### src/rtl/motor_move_sequencer.sv
// Single-axis move sequencer for six stepper motors: validates a one-hot motor select
// and BCD target, then emits timed Dir/Step pulses while tracking every motor position.
module motor_move_sequencer #(
   parameter int STEP_PERIOD = 50000,
   parameter int PULSE_W     = 100,
   parameter int DIR_SETUP   = 10
) (
   input  logic       sysclk,
   input  logic       INIT,
   input  logic       Enter,
   input  logic [5:0] Motor,
   input  logic [3:0] TValue0,
   input  logic [3:0] TValue1,
   input  logic [3:0] TValue2,
   output logic [5:0] Step,
   output logic [5:0] Dir,
   output logic       Busy,
   output logic       Done,
   output logic       Err,
   output logic [9:0] CurPos,
   output logic [2:0] CurSel
);

   localparam int CNT_MAX = (STEP_PERIOD > DIR_SETUP) ? STEP_PERIOD : DIR_SETUP;
   localparam int CW      = $clog2(CNT_MAX + 1);
   localparam logic [CW-1:0] SETUP_LAST = CW'(DIR_SETUP - 1);
   localparam logic [CW-1:0] HI_LAST    = CW'(PULSE_W - 1);
   localparam logic [CW-1:0] LO_LAST    = CW'(STEP_PERIOD - PULSE_W - 1);

   typedef enum logic [2:0] {IDLE, LOAD, SETUP, PULSE_HI, PULSE_LO, FINISH} state_t;

   state_t        state, next_state;
   logic          enter_q, start_q;
   logic [5:0]    motor_l;
   logic [3:0]    dig_h, dig_t, dig_u;
   logic [9:0]    pos [6];
   logic [9:0]    remaining;
   logic [CW-1:0] cnt;

   logic [2:0]    load_idx;
   logic [9:0]    target, load_pos, distance, step_pos;
   logic          req_ok;

   // NOTE: every signal written in a combinational block gets a default first, so no latch is inferred.
   always_comb begin
      load_idx = '0;
      for (int i = 0; i < 6; i++) begin
         if (motor_l[i]) load_idx = 3'(i);
      end
      target   = 10'(dig_h) * 10'd100 + 10'(dig_t) * 10'd10 + 10'(dig_u);
      load_pos = pos[load_idx];
      distance = (target > load_pos) ? target - load_pos : load_pos - target;
      req_ok   = (motor_l != 6'd0) && ((motor_l & (motor_l - 6'd1)) == 6'd0) &&
                 (dig_h <= 4'd9) && (dig_t <= 4'd9) && (dig_u <= 4'd9);
      step_pos = Dir[CurSel] ? pos[CurSel] + 10'd1 : pos[CurSel] - 10'd1;
   end

   always_comb begin
      next_state = state;
      case (state)
         IDLE:     if (start_q) next_state = LOAD;
         LOAD:     next_state = (!req_ok || distance == 10'd0) ? FINISH : SETUP;
         SETUP:    if (cnt == SETUP_LAST) next_state = PULSE_HI;
         PULSE_HI: if (cnt == HI_LAST) next_state = PULSE_LO;
         PULSE_LO: if (cnt == LO_LAST) next_state = (remaining == 10'd0) ? FINISH : PULSE_HI;
         FINISH:   next_state = IDLE;
         default:  next_state = IDLE;
      endcase
   end

   // NOTE: sequential state uses non-blocking assignments only, so every flop samples pre-edge values.
   always_ff @(posedge sysclk) begin
      if (INIT) begin
         state     <= IDLE;
         enter_q   <= 1'b0;
         start_q   <= 1'b0;
         motor_l   <= '0;
         dig_h     <= '0;
         dig_t     <= '0;
         dig_u     <= '0;
         remaining <= '0;
         cnt       <= '0;
         Step      <= '0;
         Dir       <= '0;
         Busy      <= 1'b0;
         Done      <= 1'b0;
         Err       <= 1'b0;
         CurPos    <= '0;
         CurSel    <= '0;
         // NOTE: the position store is architectural state and must read 0 after reset, so it is reset explicitly.
         for (int i = 0; i < 6; i++) pos[i] <= '0;
      end else begin
         enter_q <= Enter;
         start_q <= Enter & ~enter_q;
         state   <= next_state;
         cnt     <= (next_state != state || state == IDLE) ? '0 : cnt + CW'(1);
         Busy    <= (next_state != IDLE);
         Done    <= (next_state == FINISH);
         Err     <= (state == LOAD) && !req_ok;
         // CurSel is already valid here: PULSE_HI is never entered directly from LOAD.
         Step    <= (next_state == PULSE_HI) ? (6'b000001 << CurSel) : 6'b000000;

         case (state)
            IDLE: begin
               if (start_q) begin
                  motor_l <= Motor;
                  dig_h   <= TValue0;
                  dig_t   <= TValue1;
                  dig_u   <= TValue2;
               end
            end
            LOAD: begin
               if (req_ok) begin
                  CurSel    <= load_idx;
                  CurPos    <= load_pos;
                  remaining <= distance;
                  if (distance != 10'd0) Dir[load_idx] <= (target > load_pos);
               end
            end
            PULSE_HI: begin
               if (cnt == HI_LAST) begin
                  pos[CurSel] <= step_pos;
                  CurPos      <= step_pos;
                  remaining   <= remaining - 10'd1;
               end
            end
            default: ;
         endcase
      end
   end

endmodule

### config.mk
export PLATFORM = asap7
export DESIGN_NAME = motor_move_sequencer
export DESIGN_NICKNAME = d
export VERILOG_FILES = /design/src/rtl/motor_move_sequencer.sv
export SDC_FILE = /design/constraint.sdc
export NUM_CORES = 1
export LEC_CHECK = 0
export BUFFER_PORTS_ARGS = -buffer_cell BUFx2_ASAP7_75t_R
export CORE_MARGIN = 0.5
export CORE_UTILIZATION = 50
export CORNER = TC
export CTS_CLUSTER_DIAMETER = 25
export CTS_CLUSTER_SIZE = 10
export DETAILED_ROUTE_END_ITERATION = 10
export PLACE_DENSITY = 0.7
export SLEW_MARGIN = 20
export SYNTH_ARGS = -nofsm -noshare
export SYNTH_HDL_FRONTEND = slang
export SYNTH_SLANG_ARGS = --single-unit
### constraint.sdc
# times in ps, capacitances in fF
create_clock -name sysclk -period 1030 [get_ports sysclk]
set_input_delay 103 -clock sysclk [delete_from_list [all_inputs] [get_ports sysclk]]
set_output_delay 103 -clock sysclk [all_outputs]
set_load 0.5 [all_outputs]
---- Word-level counts from Yosys, hierarchy flattened ----
Memories as Yosys holds them, arrays and structs flattened. A register that Yosys moved wholly into a read port is not among the register bits.
Index checks and enable logic that the tools add are counted.
storage, ports and cells
  flip-flop bits (word level) ............. 77
  memory bits (writable) .................. 60
  input bits .............................. 21
  memories ................................ 1
cells by class
  add/subtract/negate cells ............... 9
  multiply operators ...................... 2
  order comparisons ....................... 7
  equality and inequality tests ........... 12
  shift-type cells ........................ 1
  mux-type cells .......................... 36
  bitwise operators ....................... 4
  reduce and logical (&&, ||, !) cells .... 24
memories
  memory  words  width  rd ports  clocked after Yosys merged registers in  write ports  line  source
  pos     6      10     2         1                                        6            36    logic [9:0] pos [6];
operators by type and width
  operator                 number
  $mux W10                 7
  $pmux W10 S2             2
  $mux W3                  13
  $logic_not A10 Y1        2
  $sub A10 B1 Y10 const B  2
  $sub A10 B10 Y10         2
  $add A16 B1 Y16 const B  1
  $eq A16 B16 Y1 const B   1
  $eq A16 B4 Y1 const B    1
  $eq A16 B7 Y1 const B    1
  $pmux W3 S5              1
  $le A4 B4 Y1 const B     3
  $add A10 B1 Y10 const B  1
  $add A10 B4 Y10          1
  $add A10 B8 Y10          1
  $gt A10 B10 Y1           1
  $mux W1                  10
  $reduce_bool A10 Y1      1
  $reduce_or A10 Y1        1
  $eq A3 B2 Y1 const B     3
  $lt A3 B4 Y1 const B     2
  $mul A4 B5 Y8 const B    1
  $mul A4 B3 Y7 const B    1
  $and A6 B6 Y6            1
  other kinds (23)         35

---- Logic depth before layout (Yosys ltp) ----
Gate-level depths: netlist (run 1).
An unclocked memory read counts as a cell.
  depth in word-level cells ............... 15
  gate-level depth with buffers ........... 17
  gate-level depth less buffers ........... 14

---- Worst setup path after synthesis (run 1) ----
No wires, ideal clock.
  path type ............................... register to register
  from .................................... register dig_t[2]
  to ...................................... register cnt[7]
  setup time .............................. 20.5 ps
  arrival ................................. 607.7 ps
  data required time ...................... 1009.5 ps
  setup slack ............................. 401.8 ps
  cell stages (with the launch flop) ...... 14
  buffers on the path ..................... 2
  cells stage by stage .................... DFFHQNx1 BUFx6f XOR2x2 FAx1 FAx1 NOR2x1 OR3x1 OR4x1 OR5x1 OR3x2 AO21x2 NAND3x2 BUFx6f AND4x2
between the ends
  cells in the longest elaborated chain, start to end .. 12
  elaborated cells on any way between the ends .. 18
  those cells by class .................... add/sub: 4; mul: 1; order compare: 2; eq/ne: 1; mux: 3; reduce/logical: 7
RTL lines
  what                                                       line  source
  start, declared                                            35    logic [3:0] dig_h, dig_t, dig_u;
  start signal, assigned                                     108   dig_t <= TValue1;
  $mul A4 B3 Y7                                              50    target = 10'(dig_h) * 10'd100 + 10'(dig_t) * 10'd10 + 10'(dig_u);
  $add A10 B8 Y10                                            50
  $add A10 B4 Y10                                            50
  $sub A10 B10 Y10 / $gt A10 B10 Y1 (equally long branches)  52    distance = (target > load_pos) ? target - load_pos : load_pos - target;
  $mux W10                                                   52
  $logic_not A10 Y1                                          62    LOAD: next_state = (!req_ok || distance == 10'd0) ? FINISH : SETUP;
  $logic_or A1 B1 Y1 *                                       62
  $mux W3 *                                                  62
  $pmux W3 S5 *                                              60    case (state)
  $ne A3 B3 Y1 *                                             96    cnt <= (next_state != state || state == IDLE) ? '0 : cnt + CW'(1);
  $logic_or A1 B1 Y1 *                                       96
  $reduce_or A2 Y1 (no source line) *                        -
  end signal, assigned                                       96
  end, declared                                              38    logic [CW-1:0] cnt;
Mark *: on every way between the ends. The rest lies on a longest branch, timed or not.
A chain may end at the register's enable or synchronous reset.

---- Worst setup path after layout (run 1) ----
  from .................................... register motor_l[3]
  to ...................................... register cnt[7]
between the ends
  cells in the longest elaborated chain, start to end .. 14
  elaborated cells on any way between the ends .. 24
  those cells by class .................... add/sub: 3; order compare: 1; eq/ne: 1; mux: 6; bitwise: 1; reduce/logical: 11; memory: 1
RTL lines
  what                                                                    line  source
  start, declared                                                         34    logic [5:0] motor_l;
  start signal, assigned                                                  106   motor_l <= Motor;
  parallel branches: the longest is 8 deep, another holds $mem_v2 Z6 W10  -
  $logic_or A1 B1 Y1 *                                                    62
  $mux W3 *                                                               62
  $pmux W3 S5 *                                                           60
  $ne A3 B3 Y1 *                                                          96
  $logic_or A1 B1 Y1 *                                                    96
  $reduce_or A2 Y1 (no source line) *                                     -
Mark *: on every way between the ends.

==> results of run 1 <==
==> critical path, delay by kind of cell (launching register included) <==
| family | cells | cell delay, ps |
|---|---|---|
| simple gates | 8 | 435 |
| flops | 1 | 121 |
| compound gates | 3 | 114 |
| xor+xnor | 1 | 47 |
==> synthesized netlist by cell type (4+ instances only) <==
cell / number / area, um2
MAJx2_ASAP7_75t_R: 6 / 0.787
OAI21x1_ASAP7_75t_R: 17 / 1.98
OA21x2_ASAP7_75t_R: 76 / 7.76
INVx1_ASAP7_75t_R: 147 / 6.43
NAND3x1_ASAP7_75t_R: 4 / 0.642
OA31x2_ASAP7_75t_R: 10 / 2.19
AOI22x1_ASAP7_75t_R: 4 / 0.583
XOR2x2_ASAP7_75t_R: 17 / 2.73
OA211x2_ASAP7_75t_R: 98 / 11.4
NOR2x1_ASAP7_75t_R: 46 / 4.02
AND5x1_ASAP7_75t_R: 6 / 0.700
BUFx3_ASAP7_75t_R: 5 / 0.437
FAx1_ASAP7_75t_R: 4 / 0.816
AND4x2_ASAP7_75t_R: 8 / 0.933
OR4x1_ASAP7_75t_R: 18 / 1.84
AOI21x1_ASAP7_75t_R: 15 / 1.75
XNOR2x2_ASAP7_75t_R: 26 / 4.17
AO221x1_ASAP7_75t_R: 5 / 0.729
AND4x1_ASAP7_75t_R: 31 / 3.16
AOI211x1_ASAP7_75t_R: 13 / 2.27
NOR3x1_ASAP7_75t_R: 8 / 1.28
AO21x1_ASAP7_75t_R: 150 / 13.1
OR2x2_ASAP7_75t_R: 24 / 2.10
BUFx6f_ASAP7_75t_R: 5 / 0.729
OR5x1_ASAP7_75t_R: 6 / 0.700
DFFHQNx1_ASAP7_75t_R: 160 / 46.7
BUFx2_ASAP7_75t_R: 77 / 5.61
AND3x1_ASAP7_75t_R: 45 / 3.94
NAND2x1_ASAP7_75t_R: 125 / 10.9
AND2x2_ASAP7_75t_R: 58 / 5.07
OR3x1_ASAP7_75t_R: 90 / 7.87
==> cell type report <==
cell class	instances	area [um2]
clock buffers	27	5.89
clock inverters	3	0.262
fillers	1641	146
inverters	148	6.49
multi-input cells	943	99.1
flip-flops and latches	160	46.7
well taps	130	3.79
repair buffers	54	4.02
==> stage by stage <==
stage                     cells  setup slack (ps)  power [mW]
after CTS                  1465               299       0.665
after global placement     1435               309       0.475
after detailed placement   1435               297       0.477
after global routing       1465               269       0.684
after floorplan            1338               402       0.454
final                      1465               285       0.665
==> state kept, by name (all words and copies together), names as in the netlist, named ones only <==
signal and count:
Busy 1, CurPos 10, CurSel 3, Dir 6, Done 1, Err 1, Step 6, cnt 16
dig_h 4, dig_t 4, dig_u 4, enter_q 1, motor_l 6, pos 80, remaining 10, start_q 1
state 3
==> layer usage <==
| layer | routed length (um) | share of wire (%) |
|---|---|---|
| M3 | 1580 | 46 |
| M7 | 0 | 0 |
| M6 | 0 | 0 |
| M2 | 1470 | 43 |
| M4 | 352 | 10 |
| M5 | 37 | 1.1 |
==> power groups by stage <==
stage	Clock, mW	Combinational, mW	Sequential (mW)
6_report	0.192	0.269	0.204
4_1_cts	0.194	0.267	0.204
2_1_floorplan	0	0.249	0.204
3_3_place_gp	0	0.265	0.210
3_5_place_dp	0	0.266	0.210
5_1_grt	0.200	0.279	0.204
==> final timing paths <==
check | slack [ps] | startpoint | end
max | 285 | motor_l[3]$_SDFFE_PP0P_ | cnt[7]$_SDFF_PP0_
min | 34 | Enter | start_q$_SDFF_PP0_
max reg2reg | 285 | motor_l[3]$_SDFFE_PP0P_ | cnt[7]$_SDFF_PP0_
min reg2reg | 51 | enter_q$_SDFF_PP0_ | start_q$_SDFF_PP0_
==> cell families (layout without fill, tap and decap cells) <==
kind of cell | Yosys count | after routing | synth area share [%]
AO/OA/AOI/OAI | 409 | 409 | 28.5
XOR/XNOR | 46 | 46 | 4.67
adder cells (fa/ha/maj) | 10 | 10 | 1.01
buffers and inverters | 235 | 232 | 8.34
flip-flops | 160 | 160 | 29.3
AND/OR/NAND/NOR | 478 | 478 | 28.1
==> summary.md, run 1 <==
| Metric | Value |
|---|---|
| Overall overflow remaining after global route | 0 |
| Worst slew slack as a fraction of its limit | 31.0% |
| Core footprint | 312 um2 |
| CTS clk-pin slew, worst paths | 17 ps |
| Period utilization | 72.3% |
| Top flip-flop cell by instance count after synthesis | DFFHQNx1_ASAP7_75t_R |
| Most crowded layer after global routing | M2 |
| Clock tree from TritonCTS | done |
| Unique masters post-synth | 49 |
| Number of synthesized register bits | 160 |
| Detailed placer's ending HPWL | 2470 um |
| # diodes | 0 |
| Worst IR drop on VDD | 0.00142 V |
| Post-layout min period | 745 ps |
| Drt first-iter violations | 373 |
| Global-route track usage on M2 | 30.5% |
| Average detailed-routed wire length per instance | 2.35 um |
| Critical Path RT | 1102 ps |
| Most common cell after layout, fill and taps aside | DFFHQNx1_ASAP7_75t_R |
| Detailed Route WL | 3440 um |
| Worst r2r path cells | 12 |
| Clock network fraction of total power | 28.9% |
| Switching power | 0.222 mW |
| Number of top-level design ports | 49 |
| Worst hold path class | input pin to flip-flop |
| Warnings from Yosys | 1 |
| Synth Area per Inst | 0.119 um2 |
| Setup crit start kind | flip-flop |
| H-Tree Depth | 4 |
| Share of total power in combinational logic | 40.4% |
| Slew of the pin with the lowest slew margin | 221 ps |
| First-pass GRT wire length | 5320 um |
| Fraction of layout instances using a drive strength above 1 | 32.1% |
| Proportion of total power due to net switching | 33.4% |
| Number of buffers created by CTS | 17 |
| Worst-path cell chain | NAND2x1, AND2x2, OA21x2, AOI211x1, XNOR2x2, OR3x1, OR4x1, OR5x1, OR3x2, AO21x2, NAND3x2, AND4x2 |
| Fraction of the yosys area taken by sequential cells | 29.3% |
| Fin. Hold Viols | 0 |
| Vias after detailed routing | 11891 |
| Number of cells produced by synthesis | 1338 |
| Cell at the root of the clock tree | BUFx4_ASAP7_75t_R |
| Die Wd | 18.8 um |
| Final-stage net count | 1349 |
| Number of gates resized after cts | 0 |
| Vertical extent of the die | 18.8 um |
| DRT Pass-1 Iters | 4 |
| Worst-Skew Late Latency | 88 ps |
| Worst Clk Skew | 7.73 ps |
| Most frequent cells in the layout | DFFHQNx1_ASAP7_75t_R, AO21x1_ASAP7_75t_R, INVx1_ASAP7_75t_R |
| Via count of the first global-routing pass | 9981 |
| Max capacitance violation total | 0 |
| Max-slew violations | 0 |
| Number of routed nets with antenna violations | 0 |
| Pwr dens | 4000 mW/mm2 |
| Avg Vias per Cell | 8.12 |
| Worst-path cell with the longest stage delay | DFFHQNx1_ASAP7_75t_R |
| Post-synth ARST share | 0% |
| GR M3 Demand/Resource | 21.5% |
| Number of buffers inserted by hold repair at cts | 0 |
| Largest fanout of any net on the critical path | 21 |
| TritonCTS sink count | 160 |
| Hold slack | 33.5 ps |
| Cell area reported after detailed placement | 160 um2 |
| Unrepaired setup endpoints after global routing | no |
| Start-to-end type of the worst setup path | flip-flop to flip-flop |
| Final cell area excluding filler cells | 166 um2 |
| Aggregate negative setup slack | 0 ps |
| Largest net degree at the start of global routing | 67 |
| Internal power of the cells | 0.443 mW |
| DIE AREA | 355 um2 |
| Final Setup Violations | 0 |
| Routing usage on M4 | 2.94% |
| Combined global-route utilization of all metal layers | 11.6% |
| Status | complete, no violations |
| Initial cell density of the core | 51.0% |
| Clock tree buffer depth | 2 |
| Endpoint kind of the worst setup timing path | flip-flop |
| Final estimated routing congestion in global placement | 0.589 |
| Critical path arrival | 817 ps |
| Register share of total power | 30.7% |
| Residual DRC | 0 |
| Post-synthesis instance area | 159 um2 |
| Instance count along the most critical hold path | 2 |
| Rows | 65 |
| Growth of design area from synthesis to finish | 4.53% |
| Peak per-stage delay on the critical path | 121 ps |
| Pleak | 161 nW |
| Core utilization of the finished layout | 53.3% |
| Post CTS Setup Buffer Count | 0 |
| Nets in the synthesized netlist | 1363 |
| Port Buf Inserts | 48 |
| Top achievable clock speed | 1.34 GHz |
No activity file was read; power rests on OpenSTA's default activity.
==> run 2: changes to the inputs <==
Settings changed: PLACE_DENSITY 0.7 to 0.72.
Clock period 1030 ps to 680 ps, I/O delays scaled along.
==> run 2 against run 1 <==
Net effect:
- sequential power grew 49%
- non-clock buffer count grew 22
- global-route usage grew 0.11 points
- largest cell class unchanged
- clock power grew 42%
- register-to-register slack lost 260 ps
- cell count grew 1.6%
- clock-buffer cell count shrank 3
- sequential cell count is the same
- core utilization grew 0.55 points
- power grew 50%
- critical path type unchanged
- die area is the same
==> summary.md, run 2 (synthesis gave the netlist of run 1 again) <==
| Metric | Value |
|---|---|
| Global-route track usage on M2 | 30.5% (-0.038 points) |
| Most frequent cells in the layout | DFFHQNx1_ASAP7_75t_R, AO21x1_ASAP7_75t_R, INVx1_ASAP7_75t_R |
| Critical Path RT | 760 ps (-342 ps) |
| Combined global-route utilization of all metal layers | 11.7% (+0.11 points) |
| H-Tree Depth | 4 (unchanged) |
| Worst slew slack as a fraction of its limit | 29.8% (-1.2 points) |
| Clock tree buffer depth | 2 (unchanged) |
| Most common cell after layout, fill and taps aside | DFFHQNx1_ASAP7_75t_R |
| Unrepaired setup endpoints after global routing | no |
| Worst hold path class | input pin to flip-flop |
| Fraction of layout instances using a drive strength above 1 | 33.3% (+1.2 points) |
| Final estimated routing congestion in global placement | 0.588 (-0.32%) |
| DIE AREA | 355 um2 (unchanged) |
| Post-layout min period | 650 ps (-94.4 ps) |
| Growth of design area from synthesis to finish | 5.60% |
| Crit path buf inv count | 1 (+1) |
| Leading registers by flop count | pos (80), cnt (16) |
| Slew of the pin with the lowest slew margin | 225 ps (+3.72 ps) |
| Total power of the final layout | 0.998 mW (+50%) |
| Avg Vias per Cell | 8.06 (-0.66%) |
| Drt first-iter violations | 292 (-22%) |
| Number of top-level design ports | 49 (unchanged) |
| Final-stage net count | 1371 (+1.6%) |
| Top achievable clock speed | 1.54 GHz (+15%) |
| Worst-path cell chain | XOR2x2, FAx1, FAx1, AND2x2, OR3x1, OR4x1, OR5x1, OR3x2, BUFx3, OA211x2, OR4x1, OA211x2 |
| Launching element of the worst setup path | dig_t[2]$_SDFFE_PP0P_ |
| Status | complete, no violations |
| Port Buf Inserts | 48 (unchanged) |
| Cell at the root of the clock tree | BUFx4_ASAP7_75t_R |
| Start-to-end type of the worst setup path | flip-flop to flip-flop |
| Pwr dens | 5940 mW/mm2 (+48%) |
| Post CTS Setup Buffer Count | 0 (unchanged) |
| First-pass GRT wire length | 5360 um (+0.77%) |
| Kind of cell adding the most delay to the critical path | simple AND/OR/NAND/NOR gates |
| Initial cell density of the core | 51.0% (unchanged) |
| Number of routed nets with antenna violations | 0 (unchanged) |
| Largest net degree at the start of global routing | 42 (-37%) |
| Max-slew violations | 0 (unchanged) |
| Setup crit start kind | flip-flop |
| Endpoint kind of the worst setup timing path | flip-flop |
| # diodes | 0 (unchanged) |
| Vias after detailed routing | 12006 (+0.97%) |
| Routing usage on M4 | 2.71% (-0.23 points) |
| Die Wd | 18.8 um (unchanged) |
| Startpoint of the worst hold path | TValue2[0] |
| Most crowded layer after global routing | M2 |
| Fin. Hold Viols | 0 (unchanged) |
| Overall overflow remaining after global route | 0 (unchanged) |
| Number of buffers created by CTS | 17 (unchanged) |
| DRT Pass-1 Iters | 4 (unchanged) |
| TritonCTS sink count | 160 (unchanged) |
| Detailed placer's ending HPWL | 2460 um (-0.46%) |
| Critical path arrival | 731 ps (-86 ps) |
| Residual DRC | 0 (unchanged) |
| Via count of the first global-routing pass | 10364 (+3.8%) |
| Final Setup Violations | 0 (unchanged) |
| Vertical extent of the die | 18.8 um (unchanged) |
| Average detailed-routed wire length per instance | 2.33 um (-1.0%) |
| Worst-path cell with the longest stage delay | FAx1_ASAP7_75t_R |
| Worst-Skew Late Latency | 88 ps (about the same) |
| Pleak | 164 nW (+1.7%) |
| CTS clk-pin slew, worst paths | 18 ps (about the same) |
| Worst setup timing slack at the placement stage | 35.0 ps (-262 ps) |
| GR M3 Demand/Resource | 22.0% (+0.50 points) |
| Register with the highest flop count | pos |
| Clock tree from TritonCTS | done |
| Aggregate negative setup slack | 0 ps (unchanged) |
| Peak per-stage delay on the critical path | 98 ps (-23 ps) |
| Detailed Route WL | 3460 um (+0.61%) |
| Launch instance of the worst register-to-register path | dig_t[2]$_SDFFE_PP0P_ |
| Worst Clk Skew | 7.51 ps (-0.227 ps) |
| Largest fanout of any net on the critical path | 15 (-29%) |
| Worst IR drop on VDD | 0.00201 V (+42%) |
| Core footprint | 312 um2 (unchanged) |
| Number of flip-flops in the largest register | 80 (unchanged) |
| Setup ws final | 29.6 ps (-256 ps) |
| Rows | 65 (unchanged) |
| Period utilization | 95.6% (+23 points) |
| Max capacitance violation total | 0 (unchanged) |
## run 2: area by class of cell
type | instances | area, um2
timing repair buffer | 76 | 5.99
inverter | 148 | 6.49
clock inverter | 8 | 0.933
sequential | 160 | 46.7
clock buffer | 24 | 4.96
tap | 130 | 3.79
fill | 1648 | 144
multi-input combinational | 943 | 99.1
## run 2: repair_timing
action | 4_1_cts | 5_1_grt
endpoints found under the setup margin | 0 | 0
hold buffers | 1 | 0
endpoints found under the hold margin | 2 | 0
resized for setup | 0 | 0
## run 2: worst paths after layout
| check | cells after the start | endpoint | slack, ps |
|---|---|---|---|
| min | 2 | dig_u[0]$_SDFFE_PP0P_ | 11 |
| max | 12 | remaining[7]$_SDFFE_PP0P_ | 30 |
| max reg2reg | 12 | remaining[7]$_SDFFE_PP0P_ | 30 |
| min reg2reg | 1 | start_q$_SDFF_PP0_ | 49 |
## run 2: worst register-to-register path, delay by kind of cell (launching register included)
| family | cells | stage delay [ps] |
|---|---|---|
| AOI/OAI and AO/OA | 2 | 81 |
| xor gates and xnor gates | 1 | 40 |
| DFF | 1 | 56 |
| and+or+nand+nor | 6 | 255 |
| adders and majority gates | 2 | 177 |
| buffers and inverters | 1 | 35 |
## run 2: metrics by stage
step           hold slack (ps)  cells  util (%)  area, um2
6_report                  10.7   1489      53.9        168
5_1_grt                   4.53   1489      53.9        168
4_1_cts                   8.57   1489      53.9        168
3_5_place_dp              49.4   1456      52.0        162
3_3_place_gp              49.9   1456      52.0        162
2_1_floorplan             48.4   1338         -        159
## run 2: where the power goes
part           leakage, nW  internal (mW)  total (mW)  switching, mW
logic                  121          0.200       0.422          0.222
registers             35.3          0.293       0.303         0.0103
clock network         8.28          0.157       0.273          0.116
## run 2: routing by layer
layer | wire, um | share of wire [%]
M2 | 1430 | 41
M3 | 1610 | 47
M4 | 375 | 11
M5 | 43 | 1.2
M6 | 0 | 0
M7 | 0 | 0
==> run 3: changes to the inputs <==
Settings changed: CORE_ASPECT_RATIO from default to 0.9, PLACE_DENSITY 0.72 to 0.7.
Clock period 680 ps to 730 ps, I/O delays scaled along.
==> run 3 against run 2 <==
Net effect:
- maximum frequency is 7.2% lower
- core utilization fell by 0.69 points
- via count is 0.35% higher
- first-iteration DRC count up 16%
- die area is essentially flat
- sequential share of layout area grew 0.19 points
- critical path depth stayed put
- clock-buffer cell count is 3 lower
- sequential cell count stayed put
- clock skew up 0.91 ps
- wire length increased by 0.29%
==> summary.md, run 3 (synthesis gave the netlist of run 1 again) <==
| Metric | Value |
|---|---|
| Register share of total power | 31.1% (+0.8 points) |
| Post-layout min period | 701 ps (+50.4 ps) |
| Clock tree from TritonCTS | done |
| Leading registers by flop count | pos (80), cnt (16) |
| Slew of the pin with the lowest slew margin | 220 ps (-4.46 ps) |
| Worst-Skew Late Latency | 90 ps (+2 ps) |
| Aggregate negative setup slack | 0 ps (unchanged) |
| Setup crit start kind | flip-flop |
| Detailed Route WL | 3470 um (+0.29%) |
| Vias after detailed routing | 12048 (+0.35%) |
| Most common cell after layout, fill and taps aside | DFFHQNx1_ASAP7_75t_R |
| Most used cell along the critical path | FAx1_ASAP7_75t_R |
| Worst hold path class | input pin to flip-flop |
| Wire length the detailed router placed on M2 | 1490 um (+4.1%) |
| Average detailed-routed wire length per instance | 2.35 um (+1.2%) |
| Via count of the first global-routing pass | 10324 (-0.39%) |
| Worst-path cell chain | FAx1, AND2x2, INVx1, FAx1, NOR2x1, OR3x1, OR4x1, OR5x1, OR3x2, AO21x2, NAND3x2, AND4x2 |
| Rows | 62 (-4.6%) |
| Largest net degree at the start of global routing | 66 (+57%) |
| Worst-path cell with the longest stage delay | DFFHQNx1_ASAP7_75t_R |
| Period utilization | 96.0% (+0.35 points) |
| Initial cell density of the core | 50.7% (-0.31 points) |
| Switching power | 0.330 mW (-5.4%) |
| Cell at the root of the clock tree | BUFx4_ASAP7_75t_R |
| Drt first-iter violations | 339 (+16%) |
| Proportion of total power due to net switching | 36.2% (+1.2 points) |
| Critical path arrival | 774 ps (+44 ps) |
| Worst slew slack as a fraction of its limit | 31.2% (+1.4 points) |
| Final Setup Violations | 0 (unchanged) |
| Peak per-stage delay on the critical path | 90 ps (-7 ps) |
| Detailed placer's ending HPWL | 2460 um (about the same) |
| Core footprint | 314 um2 (+0.60%) |
| TritonCTS sink count | 160 (unchanged) |
| Critical Path RT | 804 ps (+43 ps) |
| M3 wire length | 1570 um (-2.4%) |
| Clock network fraction of total power | 26.1% (-1.2 points) |
| H-Tree Depth | 4 (unchanged) |
| Residual DRC | 0 (unchanged) |
| Pleak | 162 nW (-1.4%) |
| Worst Clk Skew | 8.41 ps (+0.906 ps) |
| Most frequent cells in the layout | DFFHQNx1_ASAP7_75t_R, AO21x1_ASAP7_75t_R, INVx1_ASAP7_75t_R |
| Number of routed nets with antenna violations | 0 (unchanged) |
| Avg Vias per Cell | 8.17 (+1.3%) |
| Clock tree buffer depth | 2 (unchanged) |
| Final estimated routing congestion in global placement | 0.579 (-1.5%) |
| Die Wd | 19.8 um (+5.1%) |
| Pwr dens | 5470 mW/mm2 (-8.0%) |
| M4 routed wirelength | 363 um (-3.2%) |
| Port Buf Inserts | 48 (unchanged) |
| Start-to-end type of the worst setup path | flip-flop to flip-flop |
| Top achievable clock speed | 1.43 GHz (-7.2%) |
| Fraction of layout instances using a drive strength above 1 | 32.9% (-0.39 points) |
| Worst IR drop on VDD | 0.00209 V (+4.1%) |
| DRT Pass-1 Iters | 6 (+2) |
| Max-slew violations | 0 (unchanged) |
| Combined global-route utilization of all metal layers | 11.9% (+0.18 points) |
| Fin. Hold Viols | 0 (unchanged) |
| Number of flip-flops in the largest register | 80 (unchanged) |
| Placed instance count | 1442 (-0.96%) |
| Final-stage net count | 1363 (-0.58%) |
| Vertical extent of the die | 17.9 um (-4.9%) |
| Register with the highest flop count | pos |
| # diodes | 0 (unchanged) |
| Share of total power in combinational logic | 42.8% (+0.5 points) |
| Cell Count, Final, Fillers Out | 1475 (-0.94%) |
| Endpoint kind of the worst setup timing path | flip-flop |
| DIE AREA | 355 um2 (about the same) |
| Internal power of the cells | 0.582 mW (-10%) |
| Number of top-level design ports | 49 (unchanged) |
| Growth of design area from synthesis to finish | 4.87% |
| First-pass GRT wire length | 5380 um (+0.22%) |
| Highest metal used | M5 |
| CTS clk-pin slew, worst paths | 19 ps (about the same) |
| Unrepaired setup endpoints after global routing | no |
| Largest fanout of any net on the critical path | 16 (+1) |
| Number of buffers created by CTS | 17 (unchanged) |
| Overall overflow remaining after global route | 0 (unchanged) |
| Max capacitance violation total | 0 (unchanged) |
| Status | complete, no violations |
-- run 3: cell count changes in the layout (fill, tap and decap cells not counted) --
| cell | before | now |
|---|---|---|
| BUFx4f_ASAP7_75t_R | 2 | 1 |
| BUFx2_ASAP7_75t_R | 50 | 49 |
| INVx6_ASAP7_75t_R | 1 | 4 |
| BUFx24_ASAP7_75t_R | 2 | 0 |
| BUFx3_ASAP7_75t_R | 26 | 19 |
| CKINVDCx6p67_ASAP7_75t_R | 0 | 1 |
| INVx3_ASAP7_75t_R | 4 | 3 |
| BUFx10_ASAP7_75t_R | 18 | 19 |
| BUFx6f_ASAP7_75t_R | 1 | 0 |
-- run 3: area by class of cell --
| class | instances | area [um2] |
|---|---|---|
| fillers | 1693 | 147 |
| multi-input cells | 943 | 99.1 |
| flip-flops and latches | 160 | 46.7 |
| inverters | 148 | 6.49 |
| repair buffers | 68 | 5.23 |
| clock buffers | 21 | 4.10 |
| well taps | 124 | 3.62 |
| clock inverters | 11 | 1.56 |
-- run 3: path summary, 6_finish.rpt --
kind / start / end / slack (ps) / cells past startpoint
min: TValue0[1] / dig_h[1]$_SDFFE_PP0P_ / 13 / 2
max: dig_t[1]$_SDFFE_PP0P_ / cnt[9]$_SDFF_PP0_ / 29 / 12
max reg2reg: dig_t[1]$_SDFFE_PP0P_ / cnt[9]$_SDFF_PP0_ / 29 / 12
min reg2reg: enter_q$_SDFF_PP0_ / start_q$_SDFF_PP0_ / 49 / 1
-- run 3: routing by layer --
layer	global-route usage, %	vias up
M2	31.8	6617
M7	0	-
M6	0	0
M5	2.10	0
M1	-	4657
M4	2.54	45
M3	21.9	729
-- run 3: what timing repair did --
action,in CTS,in global routing
resized for setup,0,0
hold endpoints to repair,0,2
setup buffers,0,0
hold buffers,0,1
endpoints found under the setup margin,0,4
-- run 3: power groups by stage --
stage               clock network [mW]  logic (mW)  registers [mW]
floorplan                            0       0.352           0.288
global placement                     0       0.384           0.292
detailed placement                   0       0.387           0.292
CTS                              0.239       0.387           0.283
global route                     0.247       0.404           0.284
finish                           0.238       0.390           0.283
-- run 3: worst max-delay path, delay by kind of cell, from the launching register on --
kind	cells	cell delay (ps)
and+or+nand+nor	8	376
buffers and inverters	1	13
adders and majority gates	2	148
DFF	1	90
AOI/OAI and AO/OA	1	48
-- run 3: through the flow --
| stage | area (um2) | worst slack (ps) | hold WS (ps) | power, mW | utilization (%) |
|---|---|---|---|---|---|
| after floorplan | 159 | 102 | 48.4 | 0.640 | - |
| after global placement | 161 | 40.7 | 49.0 | 0.676 | 51.3 |
| after detailed placement | 161 | 29.5 | 49.7 | 0.679 | 51.3 |
| after CTS | 167 | 30.6 | 0.865 | 0.910 | 53.1 |
| after global routing | 167 | 3.42 | 8.36 | 0.935 | 53.2 |
| final | 167 | 29.3 | 12.9 | 0.912 | 53.2 |
